This design was run with modified .lib files in place of the original ASAP7 PDK's. Gate delays, capacitances and power were changed (see the excerpt below), so these are not the results of the original ASAP7. The PDK's .lef, .gds and wire RC files are unchanged.

==> config.mk <==
export PLATFORM = asap7
export DESIGN_NAME = instr_decode_stage_flat
export DESIGN_NICKNAME = d
export VERILOG_FILES = /design/src/rtl/decode_pkg.sv /design/src/rtl/instr_decode_stage_if.sv /design/src/rtl/instr_field_decode.sv /design/src/rtl/instr_decode_stage.sv /design/src/flat_wrapper.sv
export SDC_FILE = /design/constraint.sdc
export NUM_CORES = 1
export LEC_CHECK = 0
export BUFFER_PORTS_ARGS = -buffer_cell BUFx2_ASAP7_75t_R
export CAP_MARGIN = 20
export CORE_MARGIN = 2.5
export CORE_UTILIZATION = 30
export CORNER = TC
export DETAILED_ROUTE_END_ITERATION = 7
export PLACE_DENSITY = 0.54
export SYNTH_ARGS = -nofsm -noshare
export SYNTH_HDL_FRONTEND = slang
export SYNTH_HIERARCHICAL = 1
export SYNTH_MINIMUM_KEEP_SIZE = 0
export SYNTH_SLANG_ARGS = --single-unit
export TC_NLDM_LIB_FILES = /design/modified/asap7sc7p5t_AO_RVT_TT_nldm_211120.lib /design/modified/asap7sc7p5t_INVBUF_RVT_TT_nldm_220122.lib /design/modified/asap7sc7p5t_OA_RVT_TT_nldm_211120.lib /design/modified/asap7sc7p5t_SIMPLE_RVT_TT_nldm_211120.lib /design/modified/asap7sc7p5t_SEQ_RVT_TT_nldm_220123.lib
==> constraint.sdc <==
# times in ps, capacitances in fF
create_clock -name clk -period 400 [get_ports clk]
set_input_delay 20 -clock clk [delete_from_list [all_inputs] [get_ports clk]]
set_output_delay 20 -clock clk [all_outputs]
set_load 3 [all_outputs]
==> src/rtl/decode_pkg.sv <==
// Shared MIPS-32 decode definitions: opcode values,
// instruction class encodings, field offsets and the field bundle.
package decode_pkg;

   localparam logic [5:0] OP_RTYPE = 6'h00;
   localparam logic [5:0] OP_J     = 6'h02;
   localparam logic [5:0] OP_JAL   = 6'h03;
   localparam logic [5:0] OP_BEQ   = 6'h04;
   localparam logic [5:0] OP_BNE   = 6'h05;
   localparam logic [5:0] OP_ADDI  = 6'h08;
   localparam logic [5:0] OP_ADDIU = 6'h09;
   localparam logic [5:0] OP_SLTI  = 6'h0A;
   localparam logic [5:0] OP_SLTIU = 6'h0B;
   localparam logic [5:0] OP_ANDI  = 6'h0C;
   localparam logic [5:0] OP_ORI   = 6'h0D;
   localparam logic [5:0] OP_XORI  = 6'h0E;
   localparam logic [5:0] OP_LUI   = 6'h0F;
   localparam logic [5:0] OP_LW    = 6'h23;
   localparam logic [5:0] OP_SW    = 6'h2B;

   localparam logic [1:0] ITYPE_R   = 2'd0;
   localparam logic [1:0] ITYPE_I   = 2'd1;
   localparam logic [1:0] ITYPE_J   = 2'd2;
   localparam logic [1:0] ITYPE_ILL = 2'd3;

   localparam int OPC_LSB = 26;
   localparam int RS_LSB  = 21;
   localparam int RT_LSB  = 16;
   localparam int RD_LSB  = 11;
   localparam int SH_LSB  = 6;
   localparam int FN_LSB  = 0;
   localparam int IMM_LSB = 0;

   typedef struct packed {
      logic [5:0]  opcode;
      logic [4:0]  rs;
      logic [4:0]  rt;
      logic [4:0]  rd;
      logic [4:0]  shamt;
      logic [5:0]  func;
      logic [15:0] imm;
      logic [1:0]  itype;
   } fields_t;

endpackage

==> src/rtl/instr_decode_stage_if.sv <==
// Handshake bus of the decode stage: fetch side in, decoded bundle out.
// master = fetch/consumer environment, slave = the decode stage.
interface instr_decode_stage_if #(
   parameter int PC_W      = 32,
   parameter int IMM_EXT_W = 32
);
   logic                 in_valid;
   logic                 in_ready;
   logic [31:0]          in_code;
   logic [PC_W-1:0]      in_pc;
   logic                 out_valid;
   logic                 out_ready;
   logic [5:0]           opcode;
   logic [4:0]           rs;
   logic [4:0]           rt;
   logic [4:0]           rd;
   logic [4:0]           shamt;
   logic [5:0]           func;
   logic [15:0]          imm;
   logic [IMM_EXT_W-1:0] imm_ext;
   logic [PC_W-1:0]      jtarget;
   logic [1:0]           itype;
   logic [PC_W-1:0]      out_pc;

   modport master (
      output in_valid, in_code, in_pc, out_ready,
      input  in_ready, out_valid, opcode, rs, rt, rd,
      input  shamt, func, imm, imm_ext, jtarget, itype, out_pc
   );

   modport slave (
      input  in_valid, in_code, in_pc, out_ready,
      output in_ready, out_valid, opcode, rs, rt, rd,
      output shamt, func, imm, imm_ext, jtarget, itype, out_pc
   );
endinterface

==> src/rtl/instr_field_decode.sv <==
// Combinational MIPS-32 word decode: fields, class, extended imm, jump target.
// Ports: code/pc in; f (fields + class), imm_ext, jtarget out.
module instr_field_decode
   import decode_pkg::*;
#(
   parameter int IMM_EXT_W  = 32,
   parameter int PC_W       = 32,
   parameter bit LOGIC_ZEXT = 1'b1
) (
   input  logic [31:0]          code,
   input  logic [PC_W-1:0]      pc,
   output fields_t              f,
   output logic [IMM_EXT_W-1:0] imm_ext,
   output logic [PC_W-1:0]      jtarget
);

   logic [5:0]      op;
   logic [15:0]     imm;
   logic [31:0]     lui32;
   logic [PC_W-1:0] pc4;
   logic            is_j;
   logic            is_i;
   logic            is_log;

   assign op     = code[OPC_LSB +: 6];
   assign imm    = code[IMM_LSB +: 16];
   assign lui32  = {imm, 16'h0000};
   assign is_j   = (op == OP_J) || (op == OP_JAL);
   assign is_i   = (op == OP_BEQ) || (op == OP_BNE) ||
                   (op >= OP_ADDI && op <= OP_LUI) ||
                   (op == OP_LW) || (op == OP_SW);
   assign is_log = (op >= OP_ANDI) && (op <= OP_XORI);

   always_comb begin
      f        = '0;
      f.opcode = op;
      f.rs     = code[RS_LSB +: 5];
      f.rt     = code[RT_LSB +: 5];
      f.rd     = code[RD_LSB +: 5];
      f.shamt  = code[SH_LSB +: 5];
      f.func   = code[FN_LSB +: 6];
      f.imm    = imm;
      unique case (1'b1)
         (op == OP_RTYPE): f.itype = ITYPE_R;
         is_j:             f.itype = ITYPE_J;
         is_i:             f.itype = ITYPE_I;
         default:          f.itype = ITYPE_ILL;
      endcase
   end

   always_comb begin
      imm_ext = '0;
      unique case (1'b1)
         (op == OP_LUI):       imm_ext = IMM_EXT_W'(lui32);
         (LOGIC_ZEXT && is_log): imm_ext = IMM_EXT_W'(imm);
         default:              imm_ext = IMM_EXT_W'($signed(imm));
      endcase
   end

   // Upper PC bits come from pc+4 (wraps silently); low 28 from the word.
   assign pc4     = pc + PC_W'(4);
   assign jtarget = (pc4 & ~PC_W'(32'h0FFF_FFFF)) |
                    PC_W'({code[25:0], 2'b00});

endmodule

==> src/rtl/instr_decode_stage.sv <==
// Registered decode stage with output register plus 1-entry skid buffer.
// Ports: clk, rst_n (sync, active low), flush, bus (slave handshake bus).
module instr_decode_stage
   import decode_pkg::*;
#(
   parameter int IMM_EXT_W  = 32,
   parameter int PC_W       = 32,
   parameter bit LOGIC_ZEXT = 1'b1
) (
   input  logic                 clk,
   input  logic                 rst_n,
   input  logic                 flush,
   instr_decode_stage_if.slave  bus
);

   typedef struct packed {
      fields_t              f;
      logic [IMM_EXT_W-1:0] imm_ext;
      logic [PC_W-1:0]      jtarget;
      logic [PC_W-1:0]      pc;
   } bundle_t;

   typedef enum logic [1:0] {EMPTY, ONE, TWO} state_t;

   state_t  state;
   bundle_t dec;
   bundle_t or_q;
   bundle_t sk_q;
   logic    out_valid_q;
   logic    in_ready_q;
   logic    acc;
   logic    drn;

   instr_field_decode #(
      .IMM_EXT_W (IMM_EXT_W),
      .PC_W      (PC_W),
      .LOGIC_ZEXT(LOGIC_ZEXT)
   ) u_dec (
      .code   (bus.in_code),
      .pc     (bus.in_pc),
      .f      (dec.f),
      .imm_ext(dec.imm_ext),
      .jtarget(dec.jtarget)
   );

   assign dec.pc = bus.in_pc;
   assign acc    = bus.in_valid && in_ready_q;
   assign drn    = out_valid_q && bus.out_ready;

   // OR only changes when empty or draining, so a stalled
   // bundle holds steady.
   always_ff @(posedge clk) begin
      if (!rst_n) begin
         state       <= EMPTY;
         or_q        <= '0;
         sk_q        <= '0;
         out_valid_q <= 1'b0;
         in_ready_q  <= 1'b1;
      end else if (flush) begin
         state       <= EMPTY;
         out_valid_q <= 1'b0;
         in_ready_q  <= 1'b1;
      end else begin
         unique case (state)
            EMPTY: begin
               if (acc) begin
                  or_q        <= dec;
                  out_valid_q <= 1'b1;
                  state       <= ONE;
               end
            end
            ONE: begin
               if (acc && drn) begin
                  or_q <= dec;
               end else if (drn) begin
                  out_valid_q <= 1'b0;
                  state       <= EMPTY;
               end else if (acc) begin
                  sk_q       <= dec;
                  in_ready_q <= 1'b0;
                  state      <= TWO;
               end
            end
            TWO: begin
               if (drn) begin
                  or_q       <= sk_q;
                  in_ready_q <= 1'b1;
                  state      <= ONE;
               end
            end
            default: begin
               state       <= EMPTY;
               out_valid_q <= 1'b0;
               in_ready_q  <= 1'b1;
            end
         endcase
      end
   end

   assign bus.in_ready  = in_ready_q;
   assign bus.out_valid = out_valid_q;
   assign bus.opcode    = or_q.f.opcode;
   assign bus.rs        = or_q.f.rs;
   assign bus.rt        = or_q.f.rt;
   assign bus.rd        = or_q.f.rd;
   assign bus.shamt     = or_q.f.shamt;
   assign bus.func      = or_q.f.func;
   assign bus.imm       = or_q.f.imm;
   assign bus.itype     = or_q.f.itype;
   assign bus.imm_ext   = or_q.imm_ext;
   assign bus.jtarget   = or_q.jtarget;
   assign bus.out_pc    = or_q.pc;

endmodule

==> src/flat_wrapper.sv <==
// flat-port wrapper written by rule: the top's interface ports become plain ports
module instr_decode_stage_flat import decode_pkg::*;
#(
   parameter int IMM_EXT_W  = 32,
   parameter int PC_W       = 32,
   parameter bit LOGIC_ZEXT = 1'b1
)
  (clk, rst_n, flush, bus_in_valid, bus_in_code, bus_in_pc, bus_out_ready, bus_in_ready, bus_out_valid, bus_opcode, bus_rs, bus_rt, bus_rd, bus_shamt, bus_func, bus_imm, bus_imm_ext, bus_jtarget, bus_itype, bus_out_pc);
  instr_decode_stage_if #(.PC_W(PC_W), .IMM_EXT_W(IMM_EXT_W)) bus_i ();
  input  logic clk;
  input  logic rst_n;
  input  logic flush;
  input wire logic [$bits(bus_i.in_valid)-1:0] bus_in_valid;
  input wire logic [$bits(bus_i.in_code)-1:0] bus_in_code;
  input wire logic [$bits(bus_i.in_pc)-1:0] bus_in_pc;
  input wire logic [$bits(bus_i.out_ready)-1:0] bus_out_ready;
  output wire logic [$bits(bus_i.in_ready)-1:0] bus_in_ready;
  output wire logic [$bits(bus_i.out_valid)-1:0] bus_out_valid;
  output wire logic [$bits(bus_i.opcode)-1:0] bus_opcode;
  output wire logic [$bits(bus_i.rs)-1:0] bus_rs;
  output wire logic [$bits(bus_i.rt)-1:0] bus_rt;
  output wire logic [$bits(bus_i.rd)-1:0] bus_rd;
  output wire logic [$bits(bus_i.shamt)-1:0] bus_shamt;
  output wire logic [$bits(bus_i.func)-1:0] bus_func;
  output wire logic [$bits(bus_i.imm)-1:0] bus_imm;
  output wire logic [$bits(bus_i.imm_ext)-1:0] bus_imm_ext;
  output wire logic [$bits(bus_i.jtarget)-1:0] bus_jtarget;
  output wire logic [$bits(bus_i.itype)-1:0] bus_itype;
  output wire logic [$bits(bus_i.out_pc)-1:0] bus_out_pc;
  assign bus_i.in_valid = bus_in_valid;
  assign bus_i.in_code = bus_in_code;
  assign bus_i.in_pc = bus_in_pc;
  assign bus_i.out_ready = bus_out_ready;
  assign bus_in_ready = bus_i.in_ready;
  assign bus_out_valid = bus_i.out_valid;
  assign bus_opcode = bus_i.opcode;
  assign bus_rs = bus_i.rs;
  assign bus_rt = bus_i.rt;
  assign bus_rd = bus_i.rd;
  assign bus_shamt = bus_i.shamt;
  assign bus_func = bus_i.func;
  assign bus_imm = bus_i.imm;
  assign bus_imm_ext = bus_i.imm_ext;
  assign bus_jtarget = bus_i.jtarget;
  assign bus_itype = bus_i.itype;
  assign bus_out_pc = bus_i.out_pc;
  instr_decode_stage #(.IMM_EXT_W(IMM_EXT_W), .PC_W(PC_W), .LOGIC_ZEXT(LOGIC_ZEXT)) u_core (.clk(clk), .rst_n(rst_n), .flush(flush), .bus(bus_i));
endmodule
==> asap7_excerpts/config.mk <==
# Excerpt of asap7/config.mk
# The design's config.mk overrides what is set with ?=.
export DONT_USE_CELLS          = *x1p*_ASAP7* *xp*_ASAP7*
export DONT_USE_CELLS          += SDF* ICG*
export MIN_ROUTING_LAYER       ?= M2
export MIN_CLK_ROUTING_LAYER   ?= M4
export MAX_ROUTING_LAYER       ?= M7
==> asap7_excerpts/tech.lef <==
# Excerpt of asap7/lef/asap7_tech_1x_201209.lef
LAYER M2
  TYPE ROUTING ;
  DIRECTION HORIZONTAL ;
  WIDTH 0.018 ;
  PITCH 0.045 0.036 ;
END M2
LAYER M3
  TYPE ROUTING ;
  DIRECTION VERTICAL ;
  PITCH 0.036 ;
  WIDTH 0.018 ;
END M3
LAYER M4
  TYPE ROUTING ;
  DIRECTION HORIZONTAL ;
  PITCH 0.048 ;
  WIDTH 0.024 ;
END M4
LAYER M5
  TYPE ROUTING ;
  DIRECTION VERTICAL ;
  PITCH 0.048 ;
  WIDTH 0.024 ;
END M5
LAYER M6
  TYPE ROUTING ;
  DIRECTION HORIZONTAL ;
  PITCH 0.064 ;
  WIDTH 0.032 ;
END M6
LAYER M7
  TYPE ROUTING ;
  DIRECTION VERTICAL ;
  PITCH 0.064 ;
  WIDTH 0.032 ;
  TYPE ROUTING ;
  DIRECTION VERTICAL ;
END M7
# Excerpt of asap7/lef/asap7sc7p5t_28_R_1x_220121a.lef
SITE asap7sc7p5t
  CLASS CORE ;
  SIZE 0.054 BY 0.270 ;
END asap7sc7p5t
==> asap7_excerpts/setRC.tcl <==
# Excerpt of asap7/setRC.tcl
# kohm/um and fF/um, for estimates until the routed wires are extracted.
set_layer_rc -layer M2 -resistance 4.62311E-02 -capacitance 1.84542E-01
set_layer_rc -layer M3 -resistance 3.63251E-02 -capacitance 1.53955E-01
set_layer_rc -layer M4 -resistance 2.03083E-02 -capacitance 1.89434E-01
set_layer_rc -layer M5 -resistance 1.93005E-02 -capacitance 1.71593E-01
set_layer_rc -layer M6 -resistance 1.18619E-02 -capacitance 1.76146E-01
set_layer_rc -layer M7 -resistance 1.25311E-02 -capacitance 1.47030E-01
set_wire_rc -signal -resistance 3.23151E-02 -capacitance 1.73323E-01
set_wire_rc -clock -resistance 5.13971E-02 -capacitance 1.44549E-01
==> asap7_excerpts/modified/cells.lib <==
/* Modified .lib (not the original ASAP7 values) */
/* An excerpt, not the whole library; the values are the modified ones that the flow read. Cells:
   for some kinds of gate, the type with the most instances after synthesis. Some cells of the worst
   setup path after synthesis are included. Some of that path's arcs have their delay table, with
   only the index points near the path's slews and loads. Of an arc's conditions, only those that
   set its delay on the path are kept. Further tables are examples, with their first few index
   points only. All files have the units and conditions of the first. Other cells, attributes and
   tables are omitted. */
/* /design/modified/asap7sc7p5t_AO_RVT_TT_nldm_211120.lib (modified) */
library (asap7sc7p5t_AO_RVT_TT_nldm_211120) {
  delay_model : table_lookup;
  capacitive_load_unit (1,ff);
  leakage_power_unit : "1pW";
  time_unit : "1ps";
  voltage_unit : "1V";
  nom_voltage : 0.7;
  lu_table_template (delay_template_7x7_x1) {
    variable_1 : input_net_transition;
    variable_2 : total_output_net_capacitance;
  }
  cell (AO211x2_ASAP7_75t_R) {
    area : 0.23328;
    pin (Y) {
      direction : output;
      function : "(A1 * A2) + (B) + (C)";
      max_capacitance : 92.16;
      timing () {
        related_pin : "B";
        timing_sense : positive_unate;
        timing_type : combinational;
        when : "(A1 * !A2 * !C)";
        cell_rise (delay_template_7x7_x1) {
          index_1 ("20, 40");
          index_2 ("1.44, 2.88, 5.76");
          values ( \
            "35.7437, 40.4165, 48.5235", \
            "43.9478, 48.6185, 56.7699" \
          );
        }
      }
    }
    pin (A1) {
      direction : input;
      capacitance : 0.949885;
    }
    pin (A2) {
      direction : input;
      capacitance : 0.89501;
    }
    pin (B) {
      direction : input;
      capacitance : 0.861141;
    }
    pin (C) {
      direction : input;
      capacitance : 0.902862;
    }
  }
  cell (AO21x1_ASAP7_75t_R) {
    area : 0.08748;
    leakage_power () {
      value : 70.3731;
    }
    pin (Y) {
      direction : output;
      function : "(A1 * A2) + (B)";
      max_capacitance : 46.08;
    }
    pin (A1) {
      direction : input;
      capacitance : 0.583826;
    }
    pin (A2) {
      direction : input;
      capacitance : 0.598521;
    }
    pin (B) {
      direction : input;
      capacitance : 0.599274;
    }
  }
}
/* /design/modified/asap7sc7p5t_INVBUF_RVT_TT_nldm_220122.lib (modified) */
library (asap7sc7p5t_INVBUF_RVT_TT_nldm_211120) {
  lu_table_template (delay_template_7x7_x1) {
    variable_1 : input_net_transition;
    variable_2 : total_output_net_capacitance;
  }
  cell (BUFx2_ASAP7_75t_R) {
    area : 0.0729;
    leakage_power () {
      value : 54.5704;
    }
    pin (Y) {
      direction : output;
      function : "A";
      max_capacitance : 92.16;
      timing () {
        related_pin : "A";
        timing_sense : positive_unate;
        timing_type : combinational;
        cell_rise (delay_template_7x7_x1) {
          index_1 ("10, 20, 40");
          index_2 ("2.88, 5.76");
          values ( \
            "22.6678, 28.9485", \
            "26.0253, 32.1658", \
            "31.6608, 37.8654" \
          );
        }
      }
    }
    pin (A) {
      direction : input;
      capacitance : 0.438109;
    }
  }
  cell (INVx1_ASAP7_75t_R) {
    area : 0.04374;
    leakage_power () {
      value : 26.6026;
    }
    pin (Y) {
      direction : output;
      function : "!A";
      max_capacitance : 46.08;
      timing () {
        related_pin : "A";
        timing_sense : negative_unate;
        timing_type : combinational;
        cell_rise (delay_template_7x7_x1) {
          index_1 ("40, 80");
          index_2 ("0.72, 1.44, 2.88");
          values ( \
            "13.964, 18.4218, 25.1301", \
            "18.7646, 25.0297, 34.4792" \
          );
        }
      }
    }
    pin (A) {
      direction : input;
      capacitance : 0.440149;
    }
  }
}
/* /design/modified/asap7sc7p5t_OA_RVT_TT_nldm_211120.lib (modified) */
library (asap7sc7p5t_OA_RVT_TT_nldm_211120) {
  lu_table_template (delay_template_7x7_x1) {
    variable_1 : input_net_transition;
    variable_2 : total_output_net_capacitance;
  }
  power_lut_template (power_template_7x7_x1) {
    variable_1 : input_transition_time;
    variable_2 : total_output_net_capacitance;
  }
  cell (OA211x2_ASAP7_75t_R) {
    area : 0.11664;
    leakage_power () {
      value : 64.9629;
    }
    pin (Y) {
      direction : output;
      function : "(A1 * B * C) + (A2 * B * C)";
      max_capacitance : 92.16;
      internal_power () {
        related_pin : "C";
        when : "(!A1 * A2 * B)";
        rise_power (power_template_7x7_x1) {
          index_1 ("5, 10, 20");
          index_2 ("1.44, 2.88");
          values ( \
            "0.144136, 0.148871", \
            "0.142627, 0.147468", \
            "0.141551, 0.146021" \
          );
        }
      }
    }
    pin (A1) {
      direction : input;
      capacitance : 0.512497;
    }
    pin (A2) {
      direction : input;
      capacitance : 0.542753;
    }
    pin (B) {
      direction : input;
      capacitance : 0.413503;
    }
    pin (C) {
      direction : input;
      capacitance : 0.424677;
    }
  }
  cell (OA21x2_ASAP7_75t_R) {
    area : 0.10206;
    pin (Y) {
      direction : output;
      function : "(A1 * B) + (A2 * B)";
      max_capacitance : 92.16;
      timing () {
        related_pin : "A2";
        timing_sense : positive_unate;
        timing_type : combinational;
        cell_rise (delay_template_7x7_x1) {
          index_1 ("10, 20");
          index_2 ("1.44, 2.88, 5.76");
          values ( \
            "30.3033, 35.3731, 44.1499", \
            "34.6125, 39.7287, 48.4969" \
          );
        }
      }
    }
    pin (A1) {
      direction : input;
      capacitance : 0.582418;
    }
    pin (A2) {
      direction : input;
      capacitance : 0.614136;
    }
    pin (B) {
      direction : input;
      capacitance : 0.601287;
    }
  }
}
/* /design/modified/asap7sc7p5t_SIMPLE_RVT_TT_nldm_211120.lib (modified) */
library (asap7sc7p5t_SIMPLE_RVT_TT_nldm_211120) {
  lu_table_template (delay_template_7x7_x1) {
    variable_1 : input_net_transition;
    variable_2 : total_output_net_capacitance;
  }
  power_lut_template (power_template_7x7_x1) {
    variable_1 : input_transition_time;
    variable_2 : total_output_net_capacitance;
  }
  cell (AND2x2_ASAP7_75t_R) {
    area : 0.08748;
    leakage_power () {
      value : 55.4208;
    }
    pin (Y) {
      direction : output;
      function : "(A * B)";
      max_capacitance : 92.16;
    }
    pin (A) {
      direction : input;
      capacitance : 0.391494;
    }
    pin (B) {
      direction : input;
      capacitance : 0.426321;
    }
  }
  cell (AND4x1_ASAP7_75t_R) {
    area : 0.10206;
    pin (Y) {
      direction : output;
      function : "(A * B * C * D)";
      max_capacitance : 46.08;
      timing () {
        related_pin : "B";
        timing_sense : positive_unate;
        timing_type : combinational;
        cell_rise (delay_template_7x7_x1) {
          index_1 ("5, 10, 20, 40");
          index_2 ("1.44, 2.88");
          values ( \
            "27.994, 34.0635", \
            "28.9009, 34.975", \
            "30.7901, 36.8555", \
            "34.6514, 40.6179" \
          );
        }
      }
    }
    pin (A) {
      direction : input;
      capacitance : 0.481642;
    }
    pin (B) {
      direction : input;
      capacitance : 0.447542;
    }
    pin (C) {
      direction : input;
      capacitance : 0.444936;
    }
    pin (D) {
      direction : input;
      capacitance : 0.459901;
    }
  }
  cell (NAND2x1_ASAP7_75t_R) {
    area : 0.08748;
    leakage_power () {
      value : 42.8807;
    }
    pin (Y) {
      direction : output;
      function : "(!A) + (!B)";
      max_capacitance : 46.08;
      timing () {
        related_pin : "A";
        timing_sense : negative_unate;
        timing_type : combinational;
        cell_rise (delay_template_7x7_x1) {
          index_1 ("5, 10, 20");
          index_2 ("0.72, 1.44");
          values ( \
            "13.4902, 17.3437", \
            "15.7203, 19.7002", \
            "20.4759, 24.3809" \
          );
        }
      }
      internal_power () {
        related_pin : "B";
        rise_power (power_template_7x7_x1) {
          index_1 ("5, 10");
          index_2 ("0.72, 1.44");
          values ( \
            "0.1842, 0.191528", \
            "0.176954, 0.182695" \
          );
        }
      }
    }
    pin (A) {
      direction : input;
      capacitance : 0.871361;
    }
    pin (B) {
      direction : input;
      capacitance : 0.871491;
    }
  }
  cell (NOR2x1_ASAP7_75t_R) {
    area : 0.08748;
    leakage_power () {
      value : 32.8251;
    }
    pin (Y) {
      direction : output;
      function : "(!A * !B)";
      max_capacitance : 46.08;
      timing () {
        related_pin : "A";
        timing_sense : negative_unate;
        timing_type : combinational;
        cell_rise (delay_template_7x7_x1) {
          index_1 ("5, 10");
          index_2 ("0.72, 1.44");
          values ( \
            "12.155, 15.8294", \
            "14.1242, 17.8276" \
          );
        }
      }
    }
    pin (A) {
      direction : input;
      capacitance : 0.981333;
    }
    pin (B) {
      direction : input;
      capacitance : 0.996836;
    }
  }
  cell (OR4x1_ASAP7_75t_R) {
    area : 0.10206;
    leakage_power () {
      value : 36.419;
    }
    pin (Y) {
      direction : output;
      function : "(A) + (B) + (C) + (D)";
      max_capacitance : 46.08;
      timing () {
        related_pin : "A";
        timing_sense : positive_unate;
        timing_type : combinational;
        cell_rise (delay_template_7x7_x1) {
          index_1 ("5, 10");
          index_2 ("0.72, 1.44, 2.88");
          values ( \
            "16.1958, 19.8746, 26.8622", \
            "18.2297, 21.8911, 28.8852" \
          );
        }
      }
    }
    pin (A) {
      direction : input;
      capacitance : 0.530596;
    }
    pin (B) {
      direction : input;
      capacitance : 0.491151;
    }
    pin (C) {
      direction : input;
      capacitance : 0.487522;
    }
    pin (D) {
      direction : input;
      capacitance : 0.504836;
    }
  }
  cell (TIELOx1_ASAP7_75t_R) {
    area : 0.04374;
    leakage_power () {
      value : 0.778127;
    }
    pin (L) {
      direction : output;
      function : "0";
    }
  }
  cell (XOR2x1_ASAP7_75t_R) {
    area : 0.17496;
    leakage_power () {
      value : 127.639;
    }
    pin (Y) {
      direction : output;
      function : "(A * !B) + (!A * B)";
      max_capacitance : 46.08;
      timing () {
        related_pin : "A";
        timing_sense : positive_unate;
        timing_type : combinational;
        when : "!B";
        cell_rise (delay_template_7x7_x1) {
          index_1 ("5, 10");
          index_2 ("0.72, 1.44, 2.88");
          values ( \
            "21.6588, 25.6313, 33.0296", \
            "23.8132, 27.7079, 35.1303" \
          );
        }
      }
    }
    pin (A) {
      direction : input;
      capacitance : 1.30634;
    }
    pin (B) {
      direction : input;
      capacitance : 1.30942;
    }
  }
}
/* /design/modified/asap7sc7p5t_SEQ_RVT_TT_nldm_220123.lib (modified) */
library (asap7sc7p5t_SEQ_RVT_TT_nldm_220123) {
  lu_table_template (delay_template_7x7) {
    variable_1 : input_net_transition;
    variable_2 : total_output_net_capacitance;
  }
  power_lut_template (passive_power_template_7x1) {
    variable_1 : input_transition_time;
  }
  cell (DFFHQNx1_ASAP7_75t_R) {
    area : 0.2916;
    leakage_power () {
      value : 144.734;
    }
    pin (QN) {
      direction : output;
      function : "IQN";
      max_capacitance : 46.08;
      timing () {
        related_pin : "CLK";
        timing_sense : non_unate;
        timing_type : rising_edge;
        cell_fall (delay_template_7x7) {
          index_1 ("5, 10, 20");
          index_2 ("2.88, 5.76");
          values ( \
            "71.9128, 87.0729", \
            "74.0334, 89.194", \
            "78.0242, 93.1886" \
          );
        }
      }
    }
    pin (CLK) {
      direction : input;
      capacitance : 0.34181;
      internal_power () {
        when : "(!D * !QN)";
        fall_power (passive_power_template_7x1) {
          index_1 ("5, 10");
          values ( \
            "0.619744, 0.616037" \
          );
        }
      }
    }
    pin (D) {
      direction : input;
      capacitance : 0.402352;
    }
    ff (IQN,IQNN) {
      clocked_on : "CLK";
      next_state : "!D";
    }
  }
}
(results with the modified .lib)
Cells and area after synthesis, for the excerpt's cell types
- instances and area (library cell ; count ; area of all instances (sq um)):
    DFFHQNx1 ; 296 ; 86.314
    OA211x2 ; 294 ; 34.292
    NAND2x1 ; 294 ; 25.719
    INVx1 ; 155 ; 6.780
    BUFx2 ; 153 ; 11.154
    OA21x2 ; 152 ; 15.513
    NOR2x1 ; 148 ; 12.947
    AND2x2 ; 22 ; 1.925
    AO21x1 ; 13 ; 1.137
    AND4x1 ; 6 ; 0.612
    XOR2x1 ; 3 ; 0.525
    OR4x1 ; 2 ; 0.204
    AO211x2 ; 1 ; 0.233
    TIELOx1 ; 1 ; 0.044
    types not in the excerpt (15) ; 88 ; 12.087
    all cells ; 1628 ; 209.485

Worst setup path after synthesis, arc by arc
OpenSTA, ideal clock, no wires.
- path type: reg2reg
- clock arrival at the launching flip-flop: 0.0 ps
- arc by arc (library cell ; arc ; transitions ; slew at the input (ps) ; load capacitance (fF) ; cell delay (ps)):
    DFFHQNx1 ; CLK to QN ; rise to fall ; 0.0 ; 3.47 ; 72.9
    INVx1 ; A to Y ; fall to rise ; 47.2 ; 2.83 ; 26.6
    AO211x2 ; B to Y ; rise to rise ; 31.6 ; 0.45 ; 37.3
    AND4x1 ; B to Y ; rise to rise ; 11.8 ; 1.91 ; 31.2
    BUFx3 ; A to Y ; rise to rise ; 21.6 ; 4.38 ; 25.9
    BUFx2 ; A to Y ; rise to rise ; 17.6 ; 4.25 ; 28.2
    OA211x2 ; C to Y ; rise to rise ; 23.0 ; 0.61 ; 39.0
    OA21x2 ; A2 to Y ; rise to rise ; 15.0 ; 0.40 ; 28.8
- arrival: 289.8 ps
- data required time: 375.3 ps
- setup slack: 85.5 ps

(results with the modified .lib)
==> metrics.txt <==
Final Instance Area=235 µm²; Reg2Reg Launch Point=u_core/state[1]; setup TNS=0 ps; diode count=0; final-stage net count=1898; Pre-antenna DRT Iters=4; CTS Buf Count=20; Post-Syn Area=209 µm²; Fill cells=3245; worst min path class=primary input to flip-flop; vias in the first global route=13.3k; initial core utilization=30.4%; row count=97; Iteration-0 DRC Markers=401; GRT overflow=0; crit path DAT=440 ps; cts hold-fix bufs=118; Reg-to-Reg End=u_core/sk_q[132]; global-route usage over all layers=5.94%; crit path capture=u_core/sk_q[132]; Via density=6.82; worst setup path start=u_core/state[1]; RSZ-0062 raised after global routing=false; TritonCTS clock tree=done; sequential-to-total area share from yosys stat=41.2%; Final Wtd Congestion=0.528; dpl hpwl=3.53 mm; Synth Warn #=34; Placement Cell Area=219 µm²; Worst IR Drop VDD=2960 µV; Die X=31.4 µm; share of cells above drive strength 1=49.3%; Data required, critical path=467 ps; failing checks=negative hold slack; most common library cell in the layout ignoring fill and taps=BUFx2; Hold WS=-1.41 ps; Startpoint Class=flip-flop; Rel. slew slack=51.3%; area of the multi-input gates=96.2 µm²; synthesis-stage register bit count=296; Final Skew=8.88 ps; Die Area=988 µm²; largest net degree at the start of global routing=89; highest-count cells in the layout ignoring fill and taps=BUFx2 (335), DFFHQNx1 (296), NAND2x1 (294), OA211x2 (294), INVx1 (155); TritonCTS Sinks=296; CTS max path bufs=3; H-tree Lvls=1; crit end category=flip-flop; Post-DRT Antenna Nets=0; slew at the pin closest to its max-slew limit=156 ps; Max Fclk=2680 MHz; Max-Cap Viols=0; syn avg cell area=0.129 µm²; setup bufs post-CTS=0; final setup violation count=0; Worst Hold Launch=rst_n; final period utilization=93.3%; I/O pins=217; Final Hold Viols=1; final wirelength=5.13 mm; Die H=31.4 µm; Clk Latency, worst-skew pair=88 ps; power after layout=1.82 mW; Area Growth Syn to Fin=12.4%; DRC viols=0; static leakage=113 nW; Mapped Cells=1628; Clock Pin Slew Worst Setup and Hold Paths=16 ps; status=finished, violations left; register area=86.3 µm²; CTS resizes=0; WL/cell=2.46 µm; R2R Setup Slk=27 ps; max-slew violation count=0; core area=690 µm²; Vias=14.2k; first-pass GRT wire length=7.67 mm; CTS root buffer=BUFx8; critical path peak fanout=37; Final min period=373 ps; # port buffers=216; power density cells=7730 nW/µm²; critical path type=flip-flop to flip-flop; post-synth cell types=29; Worst Reg-to-Reg Cells=7
==> synth_stat cells <==
library cell / count / area (µm²)
AO211x2: 1 / 0.233
INVx1: 155 / 6.78
AND5x1: 3 / 0.350
DFFHQNx1: 296 / 86.3
NAND2x1: 294 / 25.7
BUFx6f: 18 / 2.62
INVx3: 1 / 0.0729
XOR2x2: 1 / 0.160
BUFx12f: 15 / 3.94
OA21x2: 152 / 15.5
AND4x2: 1 / 0.117
OR3x1: 1 / 0.0875
INVx2: 2 / 0.117
OR4x1: 2 / 0.204
AND3x1: 10 / 0.875
AND2x2: 22 / 1.92
BUFx3: 15 / 1.31
BUFx4f: 8 / 0.933
AND2x4: 1 / 0.146
BUFx2: 153 / 11.2
OR3x2: 1 / 0.102
AO31x2: 1 / 0.233
AO21x1: 13 / 1.14
AO21x2: 10 / 1.02
NOR2x1: 148 / 12.9
TIELOx1: 1 / 0.0437
XOR2x1: 3 / 0.525
OA211x2: 294 / 34.3
AND4x1: 6 / 0.612
==> layout make-up <==
type,count,share of cell area [%]
tie,2,0.0372
sequential,296,36.7
clock buffer,26,2.98
multi-input combinational,964,40.9
inverter,158,2.96
timing repair buffer,387,12.9
clock inverter,9,0.563
tap,243,3.01
==> routing by layer <==
metal  vias to the layer above  global-route usage, %  wire length, µm  share of wire [%]
M1                        5728                      -                -                  -
M2                        7742                   14.3             2260                 44
M3                         572                   11.0             2250                 44
M4                         175                   1.79              363                7.1
M5                           0                   1.93              248                4.8
M6                           0                      0                0                  0
M7                           -                      0                0                  0
==> state kept, by name, summed over array words and instances, names as in the netlist, 6 cells and up <==
register and count:
u_core/bus.jtarget 32, u_core/bus.opcode 6, u_core/bus.imm 16, u_core/bus.out_pc 32, u_core/bus.func 6, u_core/sk_q 146, u_core/bus.imm_ext 32
==> report_power, final <==
group	internal, mW	switching, mW
logic	0.102	0.135
registers	1.00	0.0237
clock network	0.275	0.277
==> worst min-delay path by stage <==
stage / cells after the start / slack, ps / to
3_5_place_dp: 3 / 64 / u_core/state[1]
3_3_place_gp: 3 / 62 / u_core/state[1]
6_report: 2 / -1 / u_core/bus.imm_ext[23]
2_1_floorplan: 2 / 36 / u_core/state[1]
4_1_cts: 5 / 0.08 / u_core/state[1]
5_1_grt: 2 / 0.5 / u_core/bus.imm_ext[23]
==> kinds of logic (layout without fill, tap and decap cells) <==
| kind of cell | count (synthesis) | count (layout) | share of synthesized area (%) |
|---|---|---|---|
| and+or+nand+nor | 489 | 489 | 20.6 |
| AOI/OAI and AO/OA | 471 | 471 | 25.0 |
| buffers and inverters | 367 | 580 | 12.9 |
| DFF | 296 | 296 | 41.2 |
| xor gates and xnor gates | 4 | 4 | 0.327 |
| other | 1 | 2 | 0.0209 |
==> through the flow <==
stage	hold slack, ps	utilization, %	std cells	worst slack, ps
6_report	-1.41	34.1	2085	26.6
5_1_grt	0.549	34.1	2085	19.7
4_1_cts	0.0760	34.1	2085	33.1
3_5_place_dp	63.6	31.7	1932	35.6
3_3_place_gp	61.5	31.7	1932	40.0
2_1_floorplan	36.4	-	1629	85.5
==> worst max-delay path: stages (launching register included) <==
cell,delay [ps]
DFFHQNx1,83
INVx1,27
OR3x1,40
OR3x2,47
BUFx6f,28
BUFx6f,38
NAND2x1,26
OA211x2,41
Power figures use the tool's default switching activity.
